### config.mk
export PLATFORM = asap7
export DESIGN_NAME = video_src_fader
export DESIGN_NICKNAME = d
export VERILOG_FILES = /design/src/rtl/video_src_fader.sv
export SDC_FILE = /design/constraint.sdc
export NUM_CORES = 1
export LEC_CHECK = 0
export BUFFER_PORTS_ARGS = -buffer_cell BUFx2_ASAP7_75t_R
export CAP_MARGIN = 20
export CORE_ASPECT_RATIO = 0.8
export CORE_MARGIN = 1.5
export CORE_UTILIZATION = 40
export CORNER = BC
export DETAILED_ROUTE_END_ITERATION = 12
export GPL_TIMING_DRIVEN = 0
export SYNTH_ARGS = -nofsm -noshare
export SYNTH_HDL_FRONTEND = slang
export SYNTH_SLANG_ARGS = --single-unit
### constraint.sdc
# times in ps, capacitances in fF
create_clock -name pclk -period 480 [get_ports pclk]
set_input_delay 24 -clock pclk [delete_from_list [all_inputs] [get_ports pclk]]
set_output_delay 24 -clock pclk [all_outputs]
set_load 2 [all_outputs]
### src/rtl/video_src_fader.sv
// Selects the noise or core RGB source for the VGA DAC, switching only at frame
// boundaries via fade-out / black hold / fade-in; colour outputs lag inputs by one pclk.
module video_src_fader #(
   parameter int FADE_SHIFT   = 3,
   parameter int BLACK_FRAMES = 4
) (
   input  logic       pclk,
   input  logic       reset_n,
   input  logic       vs_in,
   input  logic [5:0] r0,
   input  logic [5:0] g0,
   input  logic [5:0] b0,
   input  logic [5:0] r1,
   input  logic [5:0] g1,
   input  logic [5:0] b1,
   input  logic       sel_req,
   output logic       sel_ack,
   output logic       busy,
   output logic       white_noise,
   output logic [5:0] r,
   output logic [5:0] g,
   output logic [5:0] b
);

   localparam int LW = FADE_SHIFT + 1;
   localparam int PW = 6 + LW;
   localparam logic [LW-1:0] FULL = LW'(1 << FADE_SHIFT);
   localparam logic [LW-1:0] ONE  = LW'(1);

   typedef enum logic [1:0] {SHOW, FADE_OUT, BLACK, FADE_IN} state_t;

   state_t          r_state;
   logic            r_cur_sel;
   logic [LW-1:0]   r_level;
   logic [3:0]      r_blk_cnt;
   logic            r_vs_d;
   logic [5:0]      r_red, r_grn, r_blu;
   logic            r_white_noise;

   state_t          w_state_nxt;
   logic            w_sel_nxt;
   logic [LW-1:0]   w_level_nxt;
   logic [3:0]      w_blk_nxt;
   logic            w_tick;
   logic [5:0]      w_src_r, w_src_g, w_src_b;

   function automatic logic [5:0] scale(input logic [5:0] c, input logic [LW-1:0] lv);
      logic [PW-1:0] p;
      p = PW'(c) * PW'(lv);
      return p[FADE_SHIFT +: 6];
   endfunction

   assign w_tick = vs_in & ~r_vs_d;

   always_comb begin
      w_state_nxt = r_state;
      w_sel_nxt   = r_cur_sel;
      w_level_nxt = r_level;
      w_blk_nxt   = r_blk_cnt;
      case (r_state)
         SHOW: begin
            w_level_nxt = FULL;
            if (sel_req != r_cur_sel)
               w_state_nxt = FADE_OUT;
         end
         FADE_OUT: begin
            if (w_tick) begin
               if (r_level <= ONE) begin
                  w_level_nxt = '0;
                  w_blk_nxt   = 4'(BLACK_FRAMES);
                  w_state_nxt = BLACK;
               end else begin
                  w_level_nxt = r_level - ONE;
               end
            end
         end
         BLACK: begin
            w_level_nxt = '0;
            if (w_tick) begin
               if (r_blk_cnt <= 4'd1) begin
                  w_blk_nxt   = '0;
                  w_sel_nxt   = sel_req;
                  w_state_nxt = FADE_IN;
               end else begin
                  w_blk_nxt = r_blk_cnt - 4'd1;
               end
            end
         end
         FADE_IN: begin
            // A new request reverses the fade from wherever the level currently is.
            if (sel_req != r_cur_sel) begin
               w_state_nxt = FADE_OUT;
            end else if (w_tick) begin
               if (r_level >= FULL - ONE) begin
                  w_level_nxt = FULL;
                  w_state_nxt = SHOW;
               end else begin
                  w_level_nxt = r_level + ONE;
               end
            end
         end
         default: w_state_nxt = SHOW;
      endcase
   end

   always_ff @(posedge pclk or negedge reset_n) begin
      if (!reset_n) begin
         r_state   <= SHOW;
         r_cur_sel <= 1'b0;
         r_level   <= FULL;
         r_blk_cnt <= '0;
         r_vs_d    <= 1'b0;
      end else begin
         r_state   <= w_state_nxt;
         r_cur_sel <= w_sel_nxt;
         r_level   <= w_level_nxt;
         r_blk_cnt <= w_blk_nxt;
         r_vs_d    <= vs_in;
      end
   end

   assign w_src_r = r_cur_sel ? r1 : r0;
   assign w_src_g = r_cur_sel ? g1 : g0;
   assign w_src_b = r_cur_sel ? b1 : b0;

   always_ff @(posedge pclk or negedge reset_n) begin
      if (!reset_n) begin
         r_red         <= '0;
         r_grn         <= '0;
         r_blu         <= '0;
         r_white_noise <= 1'b1;
      end else begin
         r_red         <= scale(w_src_r, r_level);
         r_grn         <= scale(w_src_g, r_level);
         r_blu         <= scale(w_src_b, r_level);
         // Computed from next-state values so the enable tracks the state without lag.
         r_white_noise <= ~w_sel_nxt & (w_state_nxt != BLACK);
      end
   end

   assign r           = r_red;
   assign g           = r_grn;
   assign b           = r_blu;
   assign sel_ack     = r_cur_sel;
   assign busy        = (r_state != SHOW);
   assign white_noise = r_white_noise;

endmodule
======== After elaboration in Yosys (flattened, before gate mapping) ========
Index checks and enable logic that the tools add are counted.
word-level totals
  input bits .............................. 40
  output and inout port bits .............. 21
  bits in registers ....................... 31
operators by class
  add/subtract/negate cells ............... 3
  bitwise logic cells ..................... 4
  eq/ne operators ......................... 10
  mux-type cells .......................... 26
  multipliers ............................. 3
  reductions and logical operators ........ 5
  $lt $le $gt $ge ......................... 3
operators with widths
  operator               number
  $mux W4                9
  $mul A6 B4 Y9          3
  $mux W6                3
  $mux W2                8
  $pmux W4 S4            1
  $ne A2 B2 Y1 const B   6
  $le A4 B1 Y1 const B   2
  $pmux W2 S4            1
  $pmux W4 S2            1
  $sub A4 B1 Y4 const B  2
  $add A4 B1 Y4 const B  1
  $eq A2 B2 Y1 const B   2
  $ge A4 B3 Y1 const B   1
  $reduce_and A4 Y1      1
  $reduce_bool A2 Y1     2
  $mux W1                3
  $reduce_and A3 Y1      1
  $and A1 B1 Y1          2
  $eq A2 B1 Y1 const B   1
  $logic_not A2 Y1       1
  $not A1 Y1             2
  $ne A1 B1 Y1           1

======== Logic depth before layout (Yosys ltp) ========
Gate-level depths: netlist of run 1.
  depth after elaboration ................. 7
  gate-level depth with buffers ........... 18
  depth with buffers taken out ............ 16

======== Least setup slack after synthesis of run 1 ========
OpenSTA, ideal clock, no wires.
  path kind ............................... flip-flop to flip-flop
  start ................................... register r_cur_sel (netlist: sel_ack)
  end ..................................... register r_blu[5] (netlist: b[5])
  slack ................................... 77.3 ps
  required time ........................... 465.3 ps
  arrival time ............................ 388.0 ps
  clock period less this slack ............ 402.7 ps
  cell stages (with the launch flop) ...... 19
  cells stage by stage .................... DFFASRHQNx1 -> INVx2 -> BUFx3 -> BUFx6f -> AOI21x1 -> NOR2x1 -> XNOR2x2 -> OR3x1 -> INVx1 -> NOR2x1 -> FAx1 -> INVx1 -> FAx1 -> MAJx2 -> MAJx2 -> MAJx2 -> AO21x1 -> OA21x2 -> XOR2x2
between the ends
  longest elaborated chain between the ends .. 2
ends and longest elaborated chain
  what                      line  source
  start: declaration        33    logic r_cur_sel;
  start signal: assignment  115   r_cur_sel <= w_sel_nxt;
  $mux W6                   124   assign w_src_b = r_cur_sel ? b1 : b0;
  $mul A6 B4 Y9             49    p = PW'(c) * PW'(lv);
  end signal: assignment    135   r_blu <= scale(w_src_b, r_level);
  end: declaration          37    logic [5:0] r_red, r_grn, r_blu;
Every way passes these cells.
A chain may end at the register's enable or synchronous reset.

======== Worst setup path after layout of run 1 ========
Same ends and word-level chain as after synthesis.

==> run metrics, run 1 <==
status=finished clean; Setup crit end=b[5]; power per cell area=18,100 mW/mm^2; IO buf count=60; setup repair bufs after CTS=0; GR Layer Usage M2=15.3%; startpoint type of the worst setup path=register; worst IR drop on VDD=3.40 mV; setup violators final=0; Root Buffer=BUFx4; DR pass1 iterations=4; overall global routing resource usage=6.77%; core area=134 um^2; CTS sink count=31; commonest cells in the netlist=INVx1 (59), AND2x2 (41), NOR2x1 (39); Highest Clock Rate=2310 MHz; largest net degree at the start of global routing=32; CTS tree=done; effective utilization at floorplan=41.1%; mean number of vias per cell=6.74; max_cap viols=0; worst skew pair latency=43 ps; full die area=about 220 um^2; dpl ws=between 50 and 60 ps; number of buffers created by CTS=5; CP Capture Type=register; cell area after layout=64.3 um^2; fin. max-slew vios=0; grt peak-use layer=M2; placed cell area=63.0 um^2; critical setup path kind=reg -> reg; layout cell share with drive strength beyond 1=46.7%; Worst Setup SP=sel_ack; Min Clock Period, post-route=433 ps; final cell count without fillers=620; DR iter-0 viols=110; Die Span X=~16 um; Worst Max-Slew Pin Slew=121 ps; R2R Path Start=sel_ack; Yosys warning count=1; M3 usage=a little over an eighth; post-DP HPWL=946 um; most frequent cell after synthesis=INVx1; R2R Setup Slk=47 ps; mean post-synth cell area=approximately 0.12 um^2; vias in the first global route=a little under 4,000; DP Cell Count=608; Reg clk slew, reported paths=about 17 ps; final setup margin=46.9 ps; WL final=between 1 and 1.5 mm; Setup Skew=2.36 ps; Synth cell types=40; worst min path class=in -> async; first-pass GRT wire length=1.91 mm; area leader, netlist=DFFASRHQNx1; Worst Path Max Fanout=10; complex-gate fraction of the synthesized area=21.2%; final hold violations=0; final core utilization=approximately 48%; Tcrit/Tclk final=90.2%; clock buffer depth=2; Seq/Total Area, Yosys=21.3%; DRC=0; row count=38; Adder-Cell Fraction of Synth Area=12.1%; Slew headroom=62.1%; grt M4 use=under 10%; leak pwr=41.2 nW; Yosys reg bits=31; RSZ-0062 raised after global routing=false; fin nets=604; largest family of logic cells by synthesized area=simple AND/OR/NAND/NOR gates; top cells by area, synth=DFFASRHQNx1 (21%), FAx1 (7.8%), AND2x2 (6.5%); share of the synthesized area in the top cell type=21.3%; post-synthesis simple-gate area fraction=25.4%; total grt overflow=0; synthesized cell area=55.1 um^2; H-tree level count=2; Critical Path RT=510 ps; Die Ht=around 13 um; main flop type after synthesis=DFFASRHQNx1; Vias=4,181; I/O pin count=61; cells on worst reg2reg path=18; routability cong.=0.539; CP arrival=463 ps; wire per inst=approximately 2 um; cell count after synthesis=~440; xor/xnor share of the synthesized area=11.7%; Setup TNS=0 ps; Syn-to-layout area delta=16.7%; DRT antenna net count=0; ant diodes=0; Synth async-reset ratio=100%; RR Endpoint=b[5]
## what timing repair did
item | in CTS | in global routing
setup endpoints to repair | 0 | 0
resized for setup | 0 | 0
hold buffers | 4 | 0
endpoints found under the hold margin | 4 | 0
## cell usage in the layout, fill, tap and decap left out, drive strengths merged, types with 7 or more instances in the layout
master,count
AND2,46
AND3,12
AO21,21
AOI21,22
BUF,91
DFFASRHQN,31
FA,21
INV,61
MAJ,18
NAND2,12
NOR2,39
OA21,21
OA211,7
OR2,19
OR3,10
TIEHI,31
XNOR2,24
XOR2,16
## state kept, by name, indices dropped and copies added, names as in the netlist
register and flops:
b 6, g 6, r 6, r_blk_cnt 4, r_level 4, r_state 2, r_vs_d 1, sel_ack 1
white_noise 1
## worst min path at each step
stage             from  depth (start not counted)  slack (ps)         end
2_1_floorplan  reset_n                          0          -2  r_level[3]
4_1_cts          vs_in                          3           7      r_vs_d
5_1_grt          vs_in                          3           7      r_vs_d
6_report       reset_n                          2           6        r[0]
3_3_place_gp     vs_in                          1          29      r_vs_d
3_5_place_dp     vs_in                          1          30      r_vs_d
## stage by stage
step	total power, W	hold slack, ps
after floorplan	0.000966	-1.79
after global placement	0.00107	29.5
after detailed placement	0.00108	29.6
after CTS	0.00117	7.48
after global routing	0.00121	6.77
final	0.00116	6.02
## per-layer routing
metal  wire length, um  vias up
M7                   0        -
M4                  94       49
M2                 493     2334
M1                   -     1581
M6                   1        0
M5                  52        2
M3                 564      215
## worst max-delay path, cell delays in order (launching register included)
cell and delay [ps]:
DFFASRHQNx1 50, BUFx6f 22, BUFx12f 17, AND2x2 18
AOI21x1 17, NOR2x1 11, XNOR2x2 21, OR3x1 20
INVx1 9, NOR2x1 12, FAx1 53, INVx1 18
FAx1 23, MAJx2 26, MAJx2 24, MAJx2 21
AO21x1 15, OA21x2 13, XOR2x2 23
## power breakdown
part	leakage, nW	total, W	internal, W	switching (W)
clock	0.810	0.0000877	0.0000493	0.0000384
combinational	36.9	0.000889	0.000451	0.000438
sequential	3.53	0.000186	0.000162	0.0000241
## area by class of cell
| type | instances | area, um^2 |
|---|---|---|
| fillers | 749 | 69.8 |
| multi-input cells | 330 | 38.8 |
| flip-flops and latches | 31 | 11.8 |
| repair buffers | 64 | 4.67 |
| inverters | 60 | 2.64 |
| well taps | 76 | 2.22 |
| plain buffers | 20 | 1.87 |
| tie cells | 31 | 1.36 |
| clock buffers | 7 | 0.919 |
| clock inverters | 1 | 0.0729 |
## logic make-up after synthesis
family | count (synthesis)
simple gates | 153
compound gates | 98
flops | 31
buf+inv | 80
other cells | 1
fa+ha+maj | 39
xor+xnor | 40
(Power assumes the default switching activity.)
==> run 2, diff against run 1 <==
Settings changed: REMOVE_ABC_BUFFERS from default to 1.
==> run metrics, run 2 (synthesis gave the netlist of run 1 again) <==
worst skew pair latency=41 ps (about the same); Slew headroom=53.5% (-8.6 points); cell area after layout=63.4 um^2 (-1.4%); ant diodes=0 (unchanged); routability cong.=0.534 (-0.91%); startpoint type of the worst setup path=register; Largest delay share family, worst path=flip-flops; H-tree level count=2 (unchanged); Buf+Inv Stages, Crit Path=2 (-2); CP Depth=11 (-7); Reg clk slew, reported paths=16 ps (about the same); Worst Setup SP=r_level[3]; Critical Path RT=508 ps (about the same); IO buf count=60 (unchanged); critical setup path kind=reg -> reg; WL final=1.09 mm (-9.4%); I/O pin count=61 (unchanged); commonest non-fill, non-tap cell in the layout=BUFx2; Highest Clock Rate=2160 MHz (-6.2%); status=finished clean; Worst Path Max Fanout=24 (+14); Die Span X=16.1 um (unchanged); Vias=4,028 (-3.7%); DR pass1 iterations=4 (unchanged); vias in the first global route=3,848 (-3.0%); fin. max-slew vios=0 (unchanged); full die area=218 um^2 (unchanged); setup violators final=0 (unchanged); DRT antenna net count=0 (unchanged); power per cell area=18,000 mW/mm^2 (-0.58%); CP peak stage delay=103 ps (+50 ps); final setup margin=18.0 ps (-28.9 ps); Setup TNS=0 ps (unchanged); cells on worst reg2reg path=11 (-7); core area=134 um^2 (unchanged); placed cell area=61.1 um^2 (-3.0%); max_cap viols=0 (unchanged); R2R Path Start=r_level[3]; clock buffer depth=2 (unchanged); Syn-to-layout area delta=15.1%; Worst Max-Slew Pin Slew=149 ps (+27.4 ps); wire per inst=1.79 um (-7.9%); most frequent cells in the layout=BUFx2 (64), INVx1 (59), AND2x2 (41); RSZ-0062 raised after global routing=false; Min Clock Period, post-route=462 ps (+28.9 ps); fin nets=594 (-1.7%); final core utilization=47.3% (-0.66 points); row count=38 (unchanged); overall global routing resource usage=6.29% (-0.48 points); total grt overflow=0 (unchanged); CP arrival=490 ps (+27 ps); DRC=0 (unchanged); layout cell share with drive strength beyond 1=45.7% (-1.0 points); R2R Setup Slk=18 ps (-29 ps); RR Endpoint=r[4]; CP max-delay cell=DFFASRHQNx1; CTS sink count=31 (unchanged); worst IR drop on VDD=3.66 mV (+7.4%); Die Ht=13.5 um (unchanged); leak pwr=40.4 nW (-1.9%); largest net degree at the start of global routing=32 (unchanged); CP Capture Type=register; Setup crit end=r[4]; mean number of vias per cell=6.60 (-2.1%); final hold violations=0 (unchanged); critical path, cell by cell=INVx1 -> AND2x2 -> FAx1 -> INVx1 -> FAx1 -> AO21x1 -> OR3x1 -> OA22x2 -> OA211x2 -> OR4x1 -> XNOR2x1; post-DP HPWL=838 um (-11%); effective utilization at floorplan=41.1% (unchanged); worst min path class=in -> reg; number of buffers created by CTS=5 (unchanged); CTS tree=done; first-pass GRT wire length=1.81 mm (-5.0%); dpl ws=-53.4 ps (-105 ps); DR iter-0 viols=76 (-31%); Tcrit/Tclk final=96.3% (+6.0 points); Setup Skew=1.86 ps (-0.502 ps); Root Buffer=BUFx4
## run 2: how the worst min path moves through the flow
stage	slack [ps]	end	startpoint	cells after the start
after CTS	8	r_vs_d	vs_in	3
after detailed placement	29	r_vs_d	vs_in	1
after global placement	29	r_vs_d	vs_in	1
final	9	r_vs_d	vs_in	3
after global routing	8	r_vs_d	vs_in	3
after floorplan	-2	r_level[3]	reset_n	0
## run 2: cell type report
type                    count  area, um^2
clock inverters             1      0.0875
tie cells                  31        1.36
clock buffers               7       0.860
repair buffers             74        5.66
multi-input cells         330        38.8
well taps                  76        2.22
flip-flops and latches     31        11.8
inverters                  60        2.67
fillers                   731        70.7
## run 2: layer usage
metal / up-vias / global-route usage [%] / routed length, um
M5: 0 / 1.34 / 23
M1: 1562 / - / -
M2: 2251 / 14.9 / 459
M3: 189 / 11.7 / 488
M6: 0 / 0 / 0
M4: 26 / 2.79 / 120
M7: - / 0 / 0
## run 2: where the power goes
part	internal, W	total [W]	switching, W
clock	0.0000448	0.0000830	0.0000382
sequential	0.000162	0.000221	0.0000597
combinational	0.000445	0.000835	0.000390
## run 2: what timing repair did
item | 4_1_cts | 5_1_grt
setup buffers | 2 | 8
hold endpoints to repair | 6 | 0
gates resized for setup | 2 | 0
cloned | 0 | 0
hold buffers | 4 | 0
setup endpoints to repair | 9 | 4
## run 2: metrics by stage
step	cells	power (W)	hold WS (ps)
after floorplan	452	0.000943	-1.79
after global placement	588	0.00104	29.3
after detailed placement	588	0.00105	29.4
after CTS	602	0.00114	7.71
after global routing	610	0.00119	7.57
final	610	0.00114	9.02
## run 2: worst register-to-register path, stage by stage, from the launching register on
cell         delay [ps]
DFFASRHQNx1         103
INVx1                54
AND2x2               34
FAx1                 29
INVx1                15
FAx1                 71
AO21x1               30
OR3x1                21
OA22x2               23
OA211x2              29
OR4x1                30
XNOR2x1              11
==> run 3, diff against run 2 <==
Settings changed: PLACE_DENSITY_LB_ADDON from default to 0.08.
==> run metrics, run 3 (synthesis gave the netlist of run 1 again) <==
status=finished clean; Reg clk slew, reported paths=16 ps (about the same); leak pwr=39.9 nW (-1.4%); cell area after layout=63.0 um^2 (-0.64%); critical path, cell by cell=INVx1 -> AND2x2 -> FAx1 -> INVx1 -> FAx1 -> OR2x2 -> OAI21x1 -> MAJx2 -> OAI21x1 -> OA21x2 -> XOR2x1; final hold violations=0 (unchanged); CP Capture Type=register; DRC=0 (unchanged); CTS sink count=31 (unchanged); Fin Hold WS=10.0 ps (+0.971 ps); Critical Path RT=508 ps (about the same); placed cell area=61.1 um^2 (unchanged); DR iter-0 viols=37 (-51%); final cell count without fillers=605 (-0.82%); post-DP HPWL=829 um (-1.1%); Tcrit/Tclk final=94.8% (-1.4 points); wire per inst=1.77 um (-0.93%); layout cell share with drive strength beyond 1=45.4% (-0.32 points); CP arrival=484 ps (-7 ps); worst min path class=in -> reg; DRT antenna net count=0 (unchanged); worst skew pair latency=42 ps (about the same); most frequent cells in the layout=BUFx2 (65), INVx1 (58), AND2x2 (41); RSZ-0062 raised after global routing=false; effective utilization at floorplan=41.1% (unchanged); setup violators final=0 (unchanged); core area=134 um^2 (unchanged); ant diodes=0 (unchanged); CP max-delay cell=DFFASRHQNx1; power per cell area=17,900 mW/mm^2 (-0.25%); WL final=1.07 mm (-1.7%); commonest non-fill, non-tap cell in the layout=BUFx2; overall global routing resource usage=6.25% (-0.041 points); worst IR drop on VDD=4.03 mV (+10%); Die Ht=13.5 um (unchanged); largest net degree at the start of global routing=32 (unchanged); H-tree level count=2 (unchanged); Vias=3,950 (-1.9%); Worst Max-Slew Pin Slew=143 ps (-5.69 ps); Syn-to-layout area delta=14.3%; Setup Skew=2.40 ps (+0.546 ps); full die area=218 um^2 (unchanged); fin. max-slew vios=0 (unchanged); Pwr Total=0.00113 W (-0.89%); fin nets=589 (-0.84%); max_cap viols=0 (unchanged); Min Clock Period, post-route=455 ps (-6.73 ps); Die Span X=16.1 um (unchanged); DP Cell Count=588 (unchanged); startpoint type of the worst setup path=register; DR pass1 iterations=3 (-1); CTS tree=done; IO buf count=60 (unchanged); clock buffer depth=2 (unchanged); total grt overflow=0 (unchanged); Root Buffer=BUFx4; first-pass GRT wire length=1.78 mm (-1.5%); CP peak stage delay=93 ps (-10 ps); row count=38 (unchanged); number of buffers created by CTS=5 (unchanged); routability cong.=0.531 (-0.43%); Slew headroom=55.3% (+1.8 points); mean number of vias per cell=6.53 (-1.1%); I/O pin count=61 (unchanged); Highest Clock Rate=2200 MHz (+1.5%); critical setup path kind=reg -> reg; Worst Path Max Fanout=19 (-21%); vias in the first global route=3,755 (-2.4%)
==> run 3: changes by cell type in the layout (fill, tap and decap cells not counted), sizes merged <==
| cell | delta |
|---|---|
| BUF | -5 |
==> run 3: final timing paths <==
check | depth (start not counted) | endpoint | slack [ps] | startpoint
max reg2reg | 11 | r[5] | 25 | r_level[1]
min | 3 | r_vs_d | 10 | vs_in
max | 11 | r[5] | 25 | r_level[1]
min in group asynchronous | 2 | b[0] | 10 | reset_n
min reg2reg | 1 | r_blk_cnt[3] | 39 | r_blk_cnt[3]
max in group asynchronous | 2 | white_noise | 424 | reset_n
==> run 3: report_power, final <==
part            total, W  switching [W]  internal, W
Clock          0.0000786      0.0000358    0.0000427
Sequential      0.000221      0.0000592     0.000162
Combinational   0.000830       0.000388     0.000442
==> run 3: critical path: cells and delay by family (launching register included) <==
family          cells  cell delay, ps
fa+ha+maj           3             134
flops               1              93
buf+inv             2              83
simple gates        2              65
compound gates      3              42
xor+xnor            1              15
==> run 3: routing by layer <==
metal	GRT usage, %	vias up	wire [um]
M1	-	1552	-
M2	14.8	2211	467
M3	11.4	161	469
M4	2.59	26	102
M5	1.86	0	33
M6	0	0	0
M7	0	-	0
==> run 3: final cells by class <==
class	count	area, um^2
repair buffers	69	5.28
clock inverters	1	0.0875
tie cells	31	1.36
fillers	752	71.1
well taps	76	2.22
inverters	60	2.68
multi-input cells	330	38.8
flip-flops and latches	31	11.8
clock buffers	7	0.816
==> run 3: per-stage QoR <==
step                setup TNS [ps]  utilization (%)  worst slack, ps
floorplan                        0                -             2.88
global placement              -192             45.6            -48.0
detailed placement            -200             45.6            -50.2
CTS                              0             46.7             3.01
global route                     0             47.0             8.73
finish                           0             47.0             24.7
==> run 3: timing repair <==
| item | 4_1_cts | 5_1_grt |
|---|---|---|
| hold buffers | 4 | 0 |
| hold endpoints to repair | 15 | 0 |
| setup buffers | 2 | 3 |
| gates resized for setup | 2 | 1 |
| endpoints found under the setup margin | 9 | 3 |
